**config.mk**
```make
export PLATFORM = asap7
export DESIGN_NAME = mem_stage
export DESIGN_NICKNAME = d
export VERILOG_FILES = /design/src/rtl/mem_stage.sv
export SDC_FILE = /design/constraint.sdc
export NUM_CORES = 1
export LEC_CHECK = 0
export BUFFER_PORTS_ARGS = -buffer_cell BUFx2_ASAP7_75t_R
export CELL_PAD_IN_SITES_DETAIL_PLACEMENT = 0
export CELL_PAD_IN_SITES_GLOBAL_PLACEMENT = 2
export CORE_UTILIZATION = 36
export CORNER = TC
export CTS_CLUSTER_DIAMETER = 5
export CTS_CLUSTER_SIZE = 28
export DETAILED_ROUTE_END_ITERATION = 7
export PLACE_DENSITY_LB_ADDON = 0.1
export SYNTH_ARGS = -nofsm -noshare
export SYNTH_HDL_FRONTEND = slang
export SYNTH_SLANG_ARGS = --single-unit
export TNS_END_PERCENT = 20
```
**constraint.sdc**
```tcl
# times in ps, capacitances in fF
create_clock -name clk -period 668 [get_ports clk]
set_clock_uncertainty 10 [all_clocks]
set_input_delay 66.8 -clock clk [delete_from_list [all_inputs] [get_ports clk]]
set_output_delay 66.8 -clock clk [all_outputs]
set_load 10 [all_outputs]
```
**src/rtl/mem_stage.sv**
```systemverilog
// Memory-access stage: registers ALU results, issues loads/stores over a req/ack port.
// Optional macro MEM_STAGE_TIMEOUT_EN aborts a memory wait after TIMEOUT_CYCLES cycles.
module mem_stage #(
    parameter int TIMEOUT_CYCLES = 64
) (
    input  logic        clk,
    input  logic        rst_n,
    input  logic        ex_valid,
    output logic        ex_ready,
    input  logic [31:0] ex_result,
    input  logic [31:0] ex_store_data,
    input  logic [6:0]  ex_opcode,
    input  logic [2:0]  ex_funct3,
    input  logic [4:0]  ex_rd,
    output logic        dmem_req,
    output logic        dmem_we,
    output logic [31:0] dmem_addr,
    output logic [31:0] dmem_wdata,
    output logic [3:0]  dmem_be,
    input  logic        dmem_ack,
    input  logic [31:0] dmem_rdata,
    output logic        wb_valid,
    output logic        wb_we,
    output logic [4:0]  wb_rd,
    output logic [31:0] wb_data,
    output logic        mem_err
);

    typedef enum logic {S_IDLE, S_WAIT} state_e;

    state_e      state_q, state_d;
    logic        req_q, req_d, we_q, we_d;
    logic [31:0] addr_q, addr_d, wdata_q, wdata_d;
    logic [3:0]  be_q, be_d;
    logic        wbValid_q, wbValid_d, wbWe_q, wbWe_d, err_q, err_d;
    logic [4:0]  wbRd_q, wbRd_d, rd_q, rd_d;
    logic [31:0] wbData_q, wbData_d;
    logic [2:0]  funct3_q, funct3_d;
    logic [1:0]  offset_q, offset_d;

    logic        isLoad, isStore, funcOk, aligned, writesReg;
    logic [3:0]  beNext;
    logic [31:0] wdataNext, laneWord, loadVal;

    if (TIMEOUT_CYCLES < 1) begin : g_bad_timeout
        $error("TIMEOUT_CYCLES must be at least 1");
    end

`ifdef MEM_STAGE_TIMEOUT_EN
    logic [15:0] cnt_q, cnt_d;
`endif

    assign ex_ready = (state_q == S_IDLE);

    always_comb begin
        isLoad    = (ex_opcode == 7'b0000011);
        isStore   = (ex_opcode == 7'b0100011);
        writesReg = (ex_opcode == 7'b0110011) || (ex_opcode == 7'b0010011) ||
                    (ex_opcode == 7'b0110111) || (ex_opcode == 7'b0010111);
        funcOk    = (ex_funct3 == 3'b000) || (ex_funct3 == 3'b001) || (ex_funct3 == 3'b010) ||
                    (isLoad && ((ex_funct3 == 3'b100) || (ex_funct3 == 3'b101)));
        aligned   = funcOk && ((ex_funct3[1:0] == 2'b00) ||
                               (ex_funct3[1:0] == 2'b01 && !ex_result[0]) ||
                               (ex_funct3[1:0] == 2'b10 && ex_result[1:0] == 2'b00));
        case (ex_funct3[1:0])
            2'b00: begin
                beNext    = 4'b0001 << ex_result[1:0];
                wdataNext = {4{ex_store_data[7:0]}};
            end
            2'b01: begin
                beNext    = ex_result[1] ? 4'b1100 : 4'b0011;
                wdataNext = {2{ex_store_data[15:0]}};
            end
            default: begin
                beNext    = 4'b1111;
                wdataNext = ex_store_data;
            end
        endcase
    end

    // The load lane is picked by shifting the returned word down to byte 0.
    always_comb begin
        laneWord = dmem_rdata >> {offset_q, 3'b000};
        case (funct3_q)
            3'b000:  loadVal = {{24{laneWord[7]}}, laneWord[7:0]};
            3'b001:  loadVal = {{16{laneWord[15]}}, laneWord[15:0]};
            3'b100:  loadVal = {24'b0, laneWord[7:0]};
            3'b101:  loadVal = {16'b0, laneWord[15:0]};
            default: loadVal = laneWord;
        endcase
    end

    always_comb begin
        state_d   = state_q;
        req_d     = req_q;
        we_d      = we_q;
        addr_d    = addr_q;
        wdata_d   = wdata_q;
        be_d      = be_q;
        wbValid_d = 1'b0;
        err_d     = 1'b0;
        wbWe_d    = wbWe_q;
        wbRd_d    = wbRd_q;
        wbData_d  = wbData_q;
        rd_d      = rd_q;
        funct3_d  = funct3_q;
        offset_d  = offset_q;
`ifdef MEM_STAGE_TIMEOUT_EN
        cnt_d     = cnt_q;
`endif
        case (state_q)
            S_IDLE: begin
                if (ex_valid) begin
                    if (!(isLoad || isStore)) begin
                        wbValid_d = 1'b1;
                        wbWe_d    = writesReg && (ex_rd != 5'd0);
                        wbRd_d    = ex_rd;
                        wbData_d  = ex_result;
                    end else if (!aligned) begin
                        wbValid_d = 1'b1;
                        err_d     = 1'b1;
                        wbWe_d    = 1'b0;
                        wbRd_d    = ex_rd;
                        wbData_d  = ex_result;
                    end else begin
                        state_d  = S_WAIT;
                        req_d    = 1'b1;
                        we_d     = isStore;
                        addr_d   = {ex_result[31:2], 2'b00};
                        wdata_d  = wdataNext;
                        be_d     = beNext;
                        rd_d     = ex_rd;
                        funct3_d = ex_funct3;
                        offset_d = ex_result[1:0];
`ifdef MEM_STAGE_TIMEOUT_EN
                        cnt_d    = '0;
`endif
                    end
                end
            end
            S_WAIT: begin
                if (dmem_ack) begin
                    state_d   = S_IDLE;
                    req_d     = 1'b0;
                    wbValid_d = 1'b1;
                    wbRd_d    = rd_q;
                    wbWe_d    = !we_q && (rd_q != 5'd0);
                    wbData_d  = we_q ? 32'd0 : loadVal;
                end
`ifdef MEM_STAGE_TIMEOUT_EN
                else if (cnt_q == 16'(TIMEOUT_CYCLES - 1)) begin
                    state_d   = S_IDLE;
                    req_d     = 1'b0;
                    wbValid_d = 1'b1;
                    err_d     = 1'b1;
                    wbRd_d    = rd_q;
                    wbWe_d    = 1'b0;
                    wbData_d  = {addr_q[31:2], offset_q};
                end else begin
                    cnt_d = cnt_q + 16'd1;
                end
`endif
            end
            default: state_d = S_IDLE;
        endcase
    end

    always_ff @(posedge clk or negedge rst_n) begin
        if (!rst_n) begin
            state_q   <= S_IDLE;
            req_q     <= 1'b0;
            we_q      <= 1'b0;
            addr_q    <= '0;
            wdata_q   <= '0;
            be_q      <= '0;
            wbValid_q <= 1'b0;
            wbWe_q    <= 1'b0;
            wbRd_q    <= '0;
            wbData_q  <= '0;
            err_q     <= 1'b0;
            rd_q      <= '0;
            funct3_q  <= '0;
            offset_q  <= '0;
`ifdef MEM_STAGE_TIMEOUT_EN
            cnt_q     <= '0;
`endif
        end else begin
            state_q   <= state_d;
            req_q     <= req_d;
            we_q      <= we_d;
            addr_q    <= addr_d;
            wdata_q   <= wdata_d;
            be_q      <= be_d;
            wbValid_q <= wbValid_d;
            wbWe_q    <= wbWe_d;
            wbRd_q    <= wbRd_d;
            wbData_q  <= wbData_d;
            err_q     <= err_d;
            rd_q      <= rd_d;
            funct3_q  <= funct3_d;
            offset_q  <= offset_d;
`ifdef MEM_STAGE_TIMEOUT_EN
            cnt_q     <= cnt_d;
`endif
        end
    end

    assign dmem_req   = req_q;
    assign dmem_we    = we_q;
    assign dmem_addr  = addr_q;
    assign dmem_wdata = wdata_q;
    assign dmem_be    = be_q;
    assign wb_valid   = wbValid_q;
    assign wb_we      = wbWe_q;
    assign wb_rd      = wbRd_q;
    assign wb_data    = wbData_q;
    assign mem_err    = err_q;

endmodule

```
## Word-level counts from Yosys, hierarchy flattened

Cells that the tools add are included.

- Register bits after elaboration: 119
- Bits in read-only memories: 0
- Latch bits: 0
- RAM bits: 0
- Memories: 0
- Bits of input ports: 115

- Bitwise logic cells: 1
- Eq/ne operators: 20
- Shifts and indexed selects: 2
- Mux-type cells: 38
- Div/mod/pow operators: 0
- Reduce and logical (&&, ||, !) cells: 27
- Order comparisons: 0
- Add/sub/neg operators: 0
- $mul: 0

Operators by type and width:

| cell | number |
|---|---|
| $mux 32 | 5 |
| $pmux 32 s2 | 2 |
| $pmux 32 s4 | 1 |
| $shr 32x5->32 | 1 |
| $eq 7x6->1 const B | 3 |
| $mux 5 | 4 |
| $mux 1 | 19 |
| $eq 7x5->1 const B | 2 |
| $eq 3x3->1 const B | 4 |
| $logic_or 1x1->1 | 10 |
| $pmux 5 s2 | 1 |
| $reduce_bool 5->1 | 2 |
| $pmux 1 s2 | 4 |
| $pmux 4 s2 | 1 |
| $reduce_and 4->1 | 2 |
| $eq 7x2->1 const B | 1 |
| $eq 3x1->1 const B | 2 |
| $logic_and 1x1->1 | 6 |
| $logic_not 3->1 | 2 |
| $logic_not 2->1 | 2 |
| $mux 4 | 1 |
| $ne 2x1->1 const B | 2 |
| $ne 2x2->1 const B | 2 |
| $shl 1x2->4 const A | 1 |
| other kinds (7) | 8 |

## Longest topological paths before layout

Gate-level depths: netlist of run 1.

- Depth in word-level cells: 9
- Depth in mapped cells: 8
- Depth with buffers taken out: 5

## Least setup slack after synthesis of run 1

Ideal clock, no wire load.

- Kind: reg-to-reg
- Start: reg state_q
- End: reg wbData_q[30], in the netlist wb_data[30]
- Data arrival time: 311.5 ps
- Cell stages (with the launch flop): 8
- Buffers on the path: 2
- Data required time: 638.8 ps
- Setup slack: 327.3 ps
- Cells stage by stage: DFFASRHQNx1 -> BUFx3 -> INVx2 -> AND2x2 -> AND3x1 -> BUFx2 -> AO32x1 -> OA31x2

- Word-level cells in the longest chain between the ends: 3
- Elaborated cells between the ends (all ways): 6

RTL lines:

| item | line | text |
|---|---|---|
| from (decl) | 31 | `state_e state_q, state_d;` |
| from (signal assigned) | 188 | `state_q <= state_d;` |
| $not 1->1 (no source line) | n/a |  |
| $ne 3x3->1 (no source line) / $ne 2x2->1 (equally long branches) | n/a |  |
| $reduce_and 3->1 (no source line) | n/a |  |
| to (signal assigned) | 197 | `wbData_q <= wbData_d;` |
| to (decl) | 37 | `logic [31:0] wbData_q, wbData_d;` |

Several ways; a longest one is shown, not always the timed one.
A chain may end at the register's enable or synchronous reset.

## Worst setup path after layout of run 1

- Start: reg state_q
- End: reg wbData_q[22], in the netlist wb_data[22]

Same word-level chain as after synthesis.

==> results.json, run 1 <==
{
  "numPlacedInstances": 1160,
  "critPathBufInv": 3,
  "drv_cap": 0,
  "endpoint": "wb_data[22]$_DFFE_PN0P_",
  "clockBufferDepth": 2,
  "crit_chain": "BUFx3, INVx2, AOI21x1, AO21x2, BUFx3, OA31x2",
  "synth.top_cell.area_share": 0.4560,
  "m2_length_mm": 1.056,
  "seqPwrFrac": 0.313,
  "wl_per_cell_um": 2.251,
  "crit_family": "buffers and inverters",
  "tightest_slew_ps": 252.5,
  "clock_latency_ps": 85,
  "startpoint": "state_q$_DFF_PN0_",
  "ys_ff_latch": 119,
  "power_frac_clock": 0.401,
  "ys_top_cells_by_count": "INVx1, DFFASRHQNx1, AO21x1",
  "status": "finished, final reports clean",
  "die_h_um": 18.58,
  "crit_required_ps": 722,
  "p_leak_uw": 0.09586,
  "grt_pass1_vias": 7466,
  "synthTopCellsByArea": "DFFASRHQNx1, AO21x1, AND2x2, INVx1, OA31x2",
  "place_hpwl_mm": 2.004,
  "ys_seq_area_frac": 0.4560,
  "overflow": 0,
  "cts_sinks": 119,
  "pin_count": 226,
  "swShare": 0.3539,
  "routed_wl_mm": 2.703,
  "clk_pin_slew_ps": 13,
  "diodes": 0,
  "layout-drive-gt1-share": 0.4217,
  "die_w_um": 18.58,
  "dr_wl_m3_mm": 1.270,
  "firstDrtPassIters": 3,
  "cts_tree": "built",
  "r2r-end": "wb_data[22]$_DFFE_PN0P_",
  "post-synth-top-area-cell": "DFFASRHQNx1",
  "fin_crit_sh": 0.6442,
  "async_flop_share": 1.000,
  "portBuffers": 223,
  "pre_cts_ws_ps": 191.1,
  "crit_path_max_fanout": 35,
  "synth.most_common_cell": "INVx1",
  "vias_per_cell": 6.521,
  "period_minus_slack_ps": 430.4,
  "track_usage": 0.09423,
  "die_area_um2": 345.1,
  "p_int_uw": 379.1,
  "reg2reg_from": "state_q$_DFF_PN0_",
  "rsz0062_at_grt": "no",
  "core_area_um2": 272.2,
  "vdd_drop_max_mv": 2.390,
  "start_util": 0.3635,
  "row_count": 61,
  "comb_power_share": 0.286,
  "grt_max_degree": 73,
  "vias": 7832,
  "cpMaxStageDelayCell": "DFFASRHQNx1",
  "path_depth": 6,
  "hold_viol": 0,
  "slew_violations": 0,
  "yosys_warnings": 1,
  "switching_power_uw": 207.7,
  "powerDensity_nw_per_um2": 4647,
  "cpPeakStageDelay_ps": 108,
  "routabilityCongestion": 0.5560,
  "cts-root-buf": "BUFx4",
  "worstSetupPathType": "flop to flop",
  "syn_area_um2": 98.93,
  "rr_worst_depth": 6,
  "crit_top_cell": "BUFx3",
  "route.antenna.remaining_nets": 0,
  "finalSetupTns_ps": 0,
  "setup_ws_ps": 237.6,
  "drtIter0Drc": 190,
  "synthDistinctLibCells": 32,
  "numCtsBuffers": 17,
  "crit_path_end_kind": "flop",
  "wl_m4_um": 246,
  "avgSynthCellArea_um2": 0.1340,
  "slew-limit-headroom": 0.2109,
  "ys.flop_type": "DFFASRHQNx1",
  "r2r_slack_ps": 238,
  "drc": 0,
  "ctsResizeCount": 0,
  "min_path_type": "primary input to flop",
  "fin_cells": 1201,
  "h-tree-depth": 4,
  "cp.arrival_ps": 484,
  "setup_violations": 0,
  "layout.nets": 1181,
  "grt_pass1_wl_mm": 4.002,
  "syn_inst": 738,
  "crit_path_start_kind": "flop",
  "syn_to_final_growth_pct": 27.66,
  "fmax_mhz": 2324
}
sequential cells by signal (all words and copies together), names as in the netlist:
register / flops
dmem_wdata: 32
wb_data: 32
dmem_addr: 30
rd_q: 5
wb_rd: 5
dmem_be: 4
funct3_q: 3
offset_q: 2
dmem_req: 1
dmem_we: 1
mem_err: 1
state_q: 1
wb_valid: 1
wb_we: 1
through the flow:
step / power (µW) / utilization / hold WS (ps) / instance area (µm²)
3_5_place_dp: 354.6 / 0.4424 / 47.87 / 120.4
3_3_place_gp: 354.3 / 0.4424 / 47.69 / 120.4
5_1_grt: 604.6 / 0.4641 / 1.338 / 126.3
4_1_cts: 590.5 / 0.4638 / 1.327 / 126.2
6_report: 586.9 / 0.4641 / 4.072 / 126.3
2_1_floorplan: 310.2 / - / 35.64 / 104.1
power groups by stage:
stage	sequential, µW	clock [µW]	combinational [µW]
after floorplan	185	0	125
after global placement	187	0	167
after detailed placement	187	0	168
after CTS	184	238	169
after global routing	185	246	174
final	184	235	168
layout make-up:
cell class,count,area (µm²)
Sequential cell,119,45.11
Clock buffer,27,4.841
Clock inverter,5,0.4082
Tie cell,121,5.293
Multi-Input combinational cell,426,43.16
Inverter,142,6.269
Timing Repair Buffer,239,17.66
Tap cell,122,3.558
Fill cell,1550,145.9
cell families (layout without fill, tap and decap cells):
family | after synthesis | in the layout | share of synthesized area
buf+inv | 191 | 413 | 0.1070
other cells | 2 | 121 | 0.0008843
simple gates | 191 | 191 | 0.1714
compound gates | 235 | 235 | 0.2647
flops | 119 | 119 | 0.4560
tightest hold or removal path: stages:
cell     delay, ps
BUFx2           14
BUFx2           20
OAI21x1         10
cell usage in the layout (no fill, tap or decap), types with 3 or more instances in the layout:
cell / count
NOR2x1: 16
AO22x1: 15
BUFx2: 234
OA21x2: 19
AOI21x1: 13
OA31x2: 16
BUFx3: 7
AO221x1: 8
OR3x1: 9
INVx2: 4
INVx3: 3
OA211x2: 25
DFFASRHQNx1: 119
AND4x1: 4
AO21x1: 114
TIEHIx1: 119
NAND2x1: 34
AO32x1: 17
AND3x1: 10
AND2x2: 86
INVx1: 138
BUFx10: 18
OR2x2: 28
BUFx8: 6
repair_timing:
| action | CTS | global route |
|---|---|---|
| hold buffers | 8 | 1 |
| setup buffers | 0 | 0 |
| endpoints found under the hold margin | 15 | 2 |
routing by layer:
metal | share of wire | up-vias | track usage
M7 | 0 | - | 0
M6 | 0 | 0 | 0
M5 | 0.048 | 2 | 0.03383
M4 | 0.091 | 130 | 0.03637
M3 | 0.47 | 445 | 0.1840
M2 | 0.39 | 4308 | 0.2101
M1 | - | 2947 | -
worst min path at each step:
stage                                    start                    endpoint  slack (ps)  cells after the start
floorplan                                rst_n   dmem_addr[10]$_DFFE_PN0P_          36                      0
global placement        dmem_be[1]$_DFFE_PN0P_      dmem_be[1]$_DFFE_PN0P_          48                      1
detailed placement  dmem_wdata[21]$_DFFE_PN0P_  dmem_wdata[21]$_DFFE_PN0P_          48                      1
CTS                                   dmem_ack           state_q$_DFF_PN0_           1                      3
global route                          dmem_ack           state_q$_DFF_PN0_           1                      3
finish                                dmem_ack           state_q$_DFF_PN0_           4                      3
No activity file was read; power rests on OpenSTA's default activity.
==> run 2: changes to the inputs <==
--- a/config.mk
+++ b/config.mk
@@ -8,7 +8,7 @@
 export BUFFER_PORTS_ARGS = -buffer_cell BUFx2_ASAP7_75t_R
 export CELL_PAD_IN_SITES_DETAIL_PLACEMENT = 0
 export CELL_PAD_IN_SITES_GLOBAL_PLACEMENT = 2
-export CORE_UTILIZATION = 36
+export CORE_UTILIZATION = 30
 export CORNER = TC
 export CTS_CLUSTER_DIAMETER = 5
 export CTS_CLUSTER_SIZE = 28
==> constraint.sdc (replaced) <==
# times in ps, capacitances in fF
create_clock -name clk -period 360 [get_ports clk]
set_clock_uncertainty 10 [all_clocks]
set_input_delay 36 -clock clk [delete_from_list [all_inputs] [get_ports clk]]
set_output_delay 36 -clock clk [all_outputs]
set_load 10 [all_outputs]
==> run 2 against run 1 <==
Cell count rose by 14%; critical path depth did not move; clock power rose by 81%; via count rose by 10%; flip-flop and latch count did not move; die area rose by 18%; utilization fell by 3.6 points; critical endpoint is now dmem_be[1]$_DFFE_PN0P_; sequential share of layout area fell by 3.1 points.
==> results.json, run 2 (same netlist as run 1, synthesis figures left out) <==
{
  "status": "finished, final reports clean",
  "holdPathStages": 4,
  "r2r-end": "dmem_be[1]$_DFFE_PN0P_",
  "crit_required_ps": 415,
  "worstSetupPathType": "flop to flop",
  "crit_family": "compound AO/OA/AOI/OAI gates",
  "period_minus_slack_ps": 340.6,
  "crit_path_start_kind": "flop",
  "rr_worst_depth": 6,
  "vias_per_cell": 6.311,
  "cts-root-buf": "BUFx4",
  "cts_tree": "built",
  "overflow": 0,
  "startpoint": "state_q$_DFF_PN0_",
  "routabilityCongestion": 0.5461,
  "syn_to_final_growth_pct": 39.62,
  "fmax_mhz": 2936,
  "route.antenna.remaining_nets": 0,
  "pre_cts_ws_ps": 36.73,
  "vias": 8627,
  "top_usage_layer": "M2",
  "powerDensity_nw_per_um2": 8035,
  "die_w_um": 20.16,
  "p_leak_uw": 0.1081,
  "place_hpwl_mm": 2.209,
  "portBuffers": 223,
  "layout-drive-gt1-share": 0.4947,
  "crit_path_end_kind": "flop",
  "drv_cap": 0,
  "grt_pass1_wl_mm": 4.524,
  "use_m4": 0.03383,
  "finalSetupTns_ps": 0,
  "cp.arrival_ps": 396,
  "die_area_um2": 406.4,
  "post-cts-setup-buffers": 0,
  "wl_per_cell_um": 2.224,
  "hold_viol": 0,
  "grt_pass1_vias": 8078,
  "mostFrequentLayoutCells": "BUFx2, INVx1, DFFASRHQNx1, TIEHIx1, AO21x1",
  "r2r_slack_ps": 19,
  "min_path_type": "primary input to flop",
  "hold_buffers": 148,
  "track_usage": 0.09036,
  "mostFrequentLayoutCell": "BUFx2",
  "layout.nets": 1338,
  "ctsResizeCount": 0,
  "drc": 0,
  "pin_count": 226,
  "clockBufferDepth": 2,
  "setup_ws_ps": 19.37,
  "cts_sinks": 119,
  "numCtsBuffers": 17,
  "routed_wl_mm": 3.040,
  "slew_violations": 0,
  "vdd_drop_max_mv": 2.641,
  "rsz0062_at_grt": "no",
  "die_h_um": 20.16,
  "slew-limit-headroom": 0.5359,
  "firstDrtPassIters": 4,
  "row_count": 66,
  "diodes": 0,
  "clk_pin_slew_ps": 14,
  "h-tree-depth": 4,
  "clock_latency_ps": 84,
  "tightest_slew_ps": 148.5,
  "cpPeakStageDelay_ps": 76,
  "setup_violations": 0,
  "gr-usage-m2": 0.2009,
  "critPathBufInv": 2,
  "endpoint": "dmem_be[1]$_DFFE_PN0P_",
  "crit_chain": "AND2x2, AND3x1, BUFx6f, OA211x2, BUFx2, AOI21x1",
  "drtIter0Drc": 178,
  "cpMaxStageDelayCell": "DFFASRHQNx1",
  "reg2reg_from": "state_q$_DFF_PN0_",
  "fin_crit_sh": 0.9462,
  "start_util": 0.3069,
  "crit_path_max_fanout": 68,
  "core_area_um2": 322.4,
  "path_depth": 6,
  "use_m3": 0.1776,
  "grt_max_degree": 69
}
-- run 2: cell types whose count changed in the layout (fill, tap and decap cells not counted) --
cell    change
BUFx3       +3
BUFx8       -3
INVx4       +1
INVx5       -1
BUFx2     +149
BUFx6f      +6
INVx3       +1
-- run 2: layout make-up --
cell class | instances | area [µm²]
fillers | 1851 | 184.2
inverters | 142 | 6.269
multi-input cells | 426 | 43.16
tie cells | 121 | 5.293
flip-flops and latches | 119 | 45.11
well taps | 132 | 3.849
repair buffers | 396 | 29.45
clock buffers | 25 | 4.520
clock inverters | 6 | 0.4666
-- run 2: per-stage QoR --
stage	cell area (µm²)	std cells	total power (µW)	util	hold WS [ps]
finish	138.1	1367	1110	0.4284	3.615
global route	138.1	1367	1145	0.4284	0.04348
CTS	137.4	1357	1116	0.4262	0.004621
detailed placement	121.6	1178	662.3	0.3773	41.40
global placement	121.6	1178	662.6	0.3773	41.56
floorplan	104.1	857	575.5	-	4.837
-- run 2: layer usage --
metal	up-vias	share of wire	routed length, µm
M1	3260	-	-
M2	4781	0.40	1223
M7	-	0	0
M3	453	0.47	1437
M4	133	0.078	237
M5	0	0.047	142
M6	0	0	0
-- run 2: report_power, final --
group,internal [µW],switching (µW)
registers,324,16.7
logic,127,216
clock network,259,167
total,710,399
-- run 2: how the worst min path moves through the flow --
stage                                      to             start
global route        dmem_wdata[4]$_DFFE_PN0P_  ex_store_data[4]
CTS                 dmem_addr[18]$_DFFE_PN0P_     ex_result[18]
finish              dmem_addr[18]$_DFFE_PN0P_     ex_result[18]
detailed placement         wb_valid$_DFF_PN0_             rst_n
global placement           wb_valid$_DFF_PN0_             rst_n
floorplan           dmem_addr[10]$_DFFE_PN0P_             rst_n
-- run 2: tightest hold or removal path: stages --
cell	delay, ps
BUFx2	15
BUFx2	20
AND2x2	21
AO21x1	18
==> run 3: changes to the inputs <==
--- a/config.mk
+++ b/config.mk
@@ -13,6 +13,7 @@
 export CTS_CLUSTER_DIAMETER = 5
 export CTS_CLUSTER_SIZE = 28
 export DETAILED_ROUTE_END_ITERATION = 7
+export HOLD_SLACK_MARGIN = 10.0
 export PLACE_DENSITY_LB_ADDON = 0.1
 export SYNTH_ARGS = -nofsm -noshare
 export SYNTH_HDL_FRONTEND = slang
==> run 3 against run 2 <==
Power grew 0.47%; utilization grew 0.76 points; sequential power is essentially flat; critical endpoint is now dmem_wdata[19]$_DFFE_PN0P_; critical path type unchanged; routed wire length grew 1.1%.
==> results.json, run 3 (same netlist as run 1, synthesis figures left out) <==
{
  "status": "finished, final reports clean",
  "die_w_um": 20.16,
  "hold_viol": 0,
  "numCtsBuffers": 17,
  "vdd_drop_max_mv": 2.643,
  "vias_per_cell": 6.240,
  "drc": 0,
  "routed_wl_mm": 3.072,
  "firstDrtPassIters": 4,
  "h-tree-depth": 4,
  "power_frac_clock": 0.382,
  "syn_to_final_growth_pct": 42.08,
  "rr_worst_depth": 7,
  "crit_path_end_kind": "flop",
  "die_area_um2": 406.4,
  "route.antenna.remaining_nets": 0,
  "min_path_type": "primary input to async pin",
  "ctsResizeCount": 0,
  "setup_violations": 0,
  "hold_slack_ps": 12.49,
  "cts-root-buf": "BUFx4",
  "die_h_um": 20.16,
  "pin_count": 226,
  "vias": 8736,
  "crit_path_max_fanout": 68,
  "drtIter0Drc": 163,
  "cp.arrival_ps": 407,
  "track_usage": 0.09173,
  "layout-drive-gt1-share": 0.5079,
  "mostFrequentLayoutCell": "BUFx2",
  "slew-limit-headroom": 0.5424,
  "fmax_mhz": 2846,
  "fin_crit_sh": 0.9760,
  "p_int_uw": 714.9,
  "crit_required_ps": 416,
  "cts_tree": "built",
  "clockBufferDepth": 2,
  "clock_latency_ps": 84,
  "powerDensity_nw_per_um2": 7933,
  "start_util": 0.3069,
  "place_hpwl_mm": 2.209,
  "grt_pass1_vias": 8264,
  "core_area_um2": 322.4,
  "switching_power_uw": 400.0,
  "crit_path_start_kind": "flop",
  "grt_max_degree": 69,
  "rsz0062_at_grt": "no",
  "clk_pin_slew_ps": 14,
  "routabilityCongestion": 0.5461,
  "grt_pass1_wl_mm": 4.610,
  "overflow": 0,
  "comb_power_share": 0.313,
  "diodes": 0,
  "finalSetupTns_ps": 0,
  "worstSetupPathType": "flop to flop",
  "portBuffers": 223,
  "slew_violations": 0,
  "mostFrequentLayoutCells": "BUFx2, INVx1, DFFASRHQNx1, TIEHIx1, AO21x1",
  "seqPwrFrac": 0.305,
  "p_leak_uw": 0.1113,
  "row_count": 66,
  "wl_per_cell_um": 2.194,
  "cts_sinks": 119,
  "tightest_slew_ps": 146.4,
  "drv_cap": 0,
  "layout.nets": 1371,
  "period_minus_slack_ps": 351.4,
  "swShare": 0.3587
}
==> run 3: final timing paths <==
check | start | to | slack [ps]
min | rst_n | dmem_addr[4]$_DFFE_PN0P_ | 12
max reg2reg | state_q$_DFF_PN0_ | dmem_wdata[19]$_DFFE_PN0P_ | 9
min reg2reg | dmem_be[0]$_DFFE_PN0P_ | dmem_be[0]$_DFFE_PN0P_ | 49
min in group clk | ex_result[3] | dmem_addr[3]$_DFFE_PN0P_ | 14
max | state_q$_DFF_PN0_ | dmem_wdata[19]$_DFFE_PN0P_ | 9
max in group asynchronous | rst_n | wb_data[17]$_DFFE_PN0P_ | 266
==> run 3: layout make-up <==
| cell class | instances | area, µm² |
|---|---|---|
| Clock buffer | 25 | 4.520 |
| Tap cell | 132 | 3.849 |
| Multi-Input combinational cell | 426 | 43.16 |
| Tie cell | 121 | 5.293 |
| Fill cell | 1871 | 181.8 |
| Inverter | 142 | 6.269 |
| Sequential cell | 119 | 45.11 |
| Clock inverter | 6 | 0.4666 |
| Timing Repair Buffer | 429 | 31.89 |
==> run 3: power groups by stage <==
stage | Sequential, µW | Combinational, µW | Clock [µW]
after floorplan | 344 | 232 | 0
after global placement | 346 | 316 | 0
after detailed placement | 346 | 316 | 0
after CTS | 340 | 351 | 432
after global routing | 342 | 364 | 445
final | 340 | 349 | 425
==> run 3: per-layer routing <==
layer | track usage | vias up | wire length (µm)
M7 | 0 | - | 0
M6 | 0 | 0 | 0
M5 | 0.02950 | 0 | 133
M4 | 0.03364 | 125 | 249
M3 | 0.1798 | 447 | 1444
M2 | 0.2069 | 4838 | 1244
M1 | - | 3326 | -
==> run 3: worst max-delay path, stage by stage, from the launching register on <==
cell	delay (ps)
DFFASRHQNx1	72
AND2x2	40
AND3x1	24
BUFx6f	32
OA211x2	71
BUFx2	22
AOI21x1	11
BUFx2	21
==> run 3: per-stage QoR <==
stage          power [µW]    util  instance area, µm²  std cells  setup WS, ps
6_report             1115  0.4360               140.6       1400         8.637
5_1_grt              1151  0.4360               140.6       1400         2.657
4_1_cts              1123  0.4348               140.2       1395         28.32
3_5_place_dp        662.3  0.3773               121.6       1178         36.73
3_3_place_gp        662.6  0.3773               121.6       1178         42.89
2_1_floorplan       575.5       -               104.1        857         19.26
==> run 3: repair_timing <==
action	CTS	global route
endpoints found under the setup margin	0	1
setup buffers	0	2
hold endpoints to repair	148	3
hold buffers	186	3
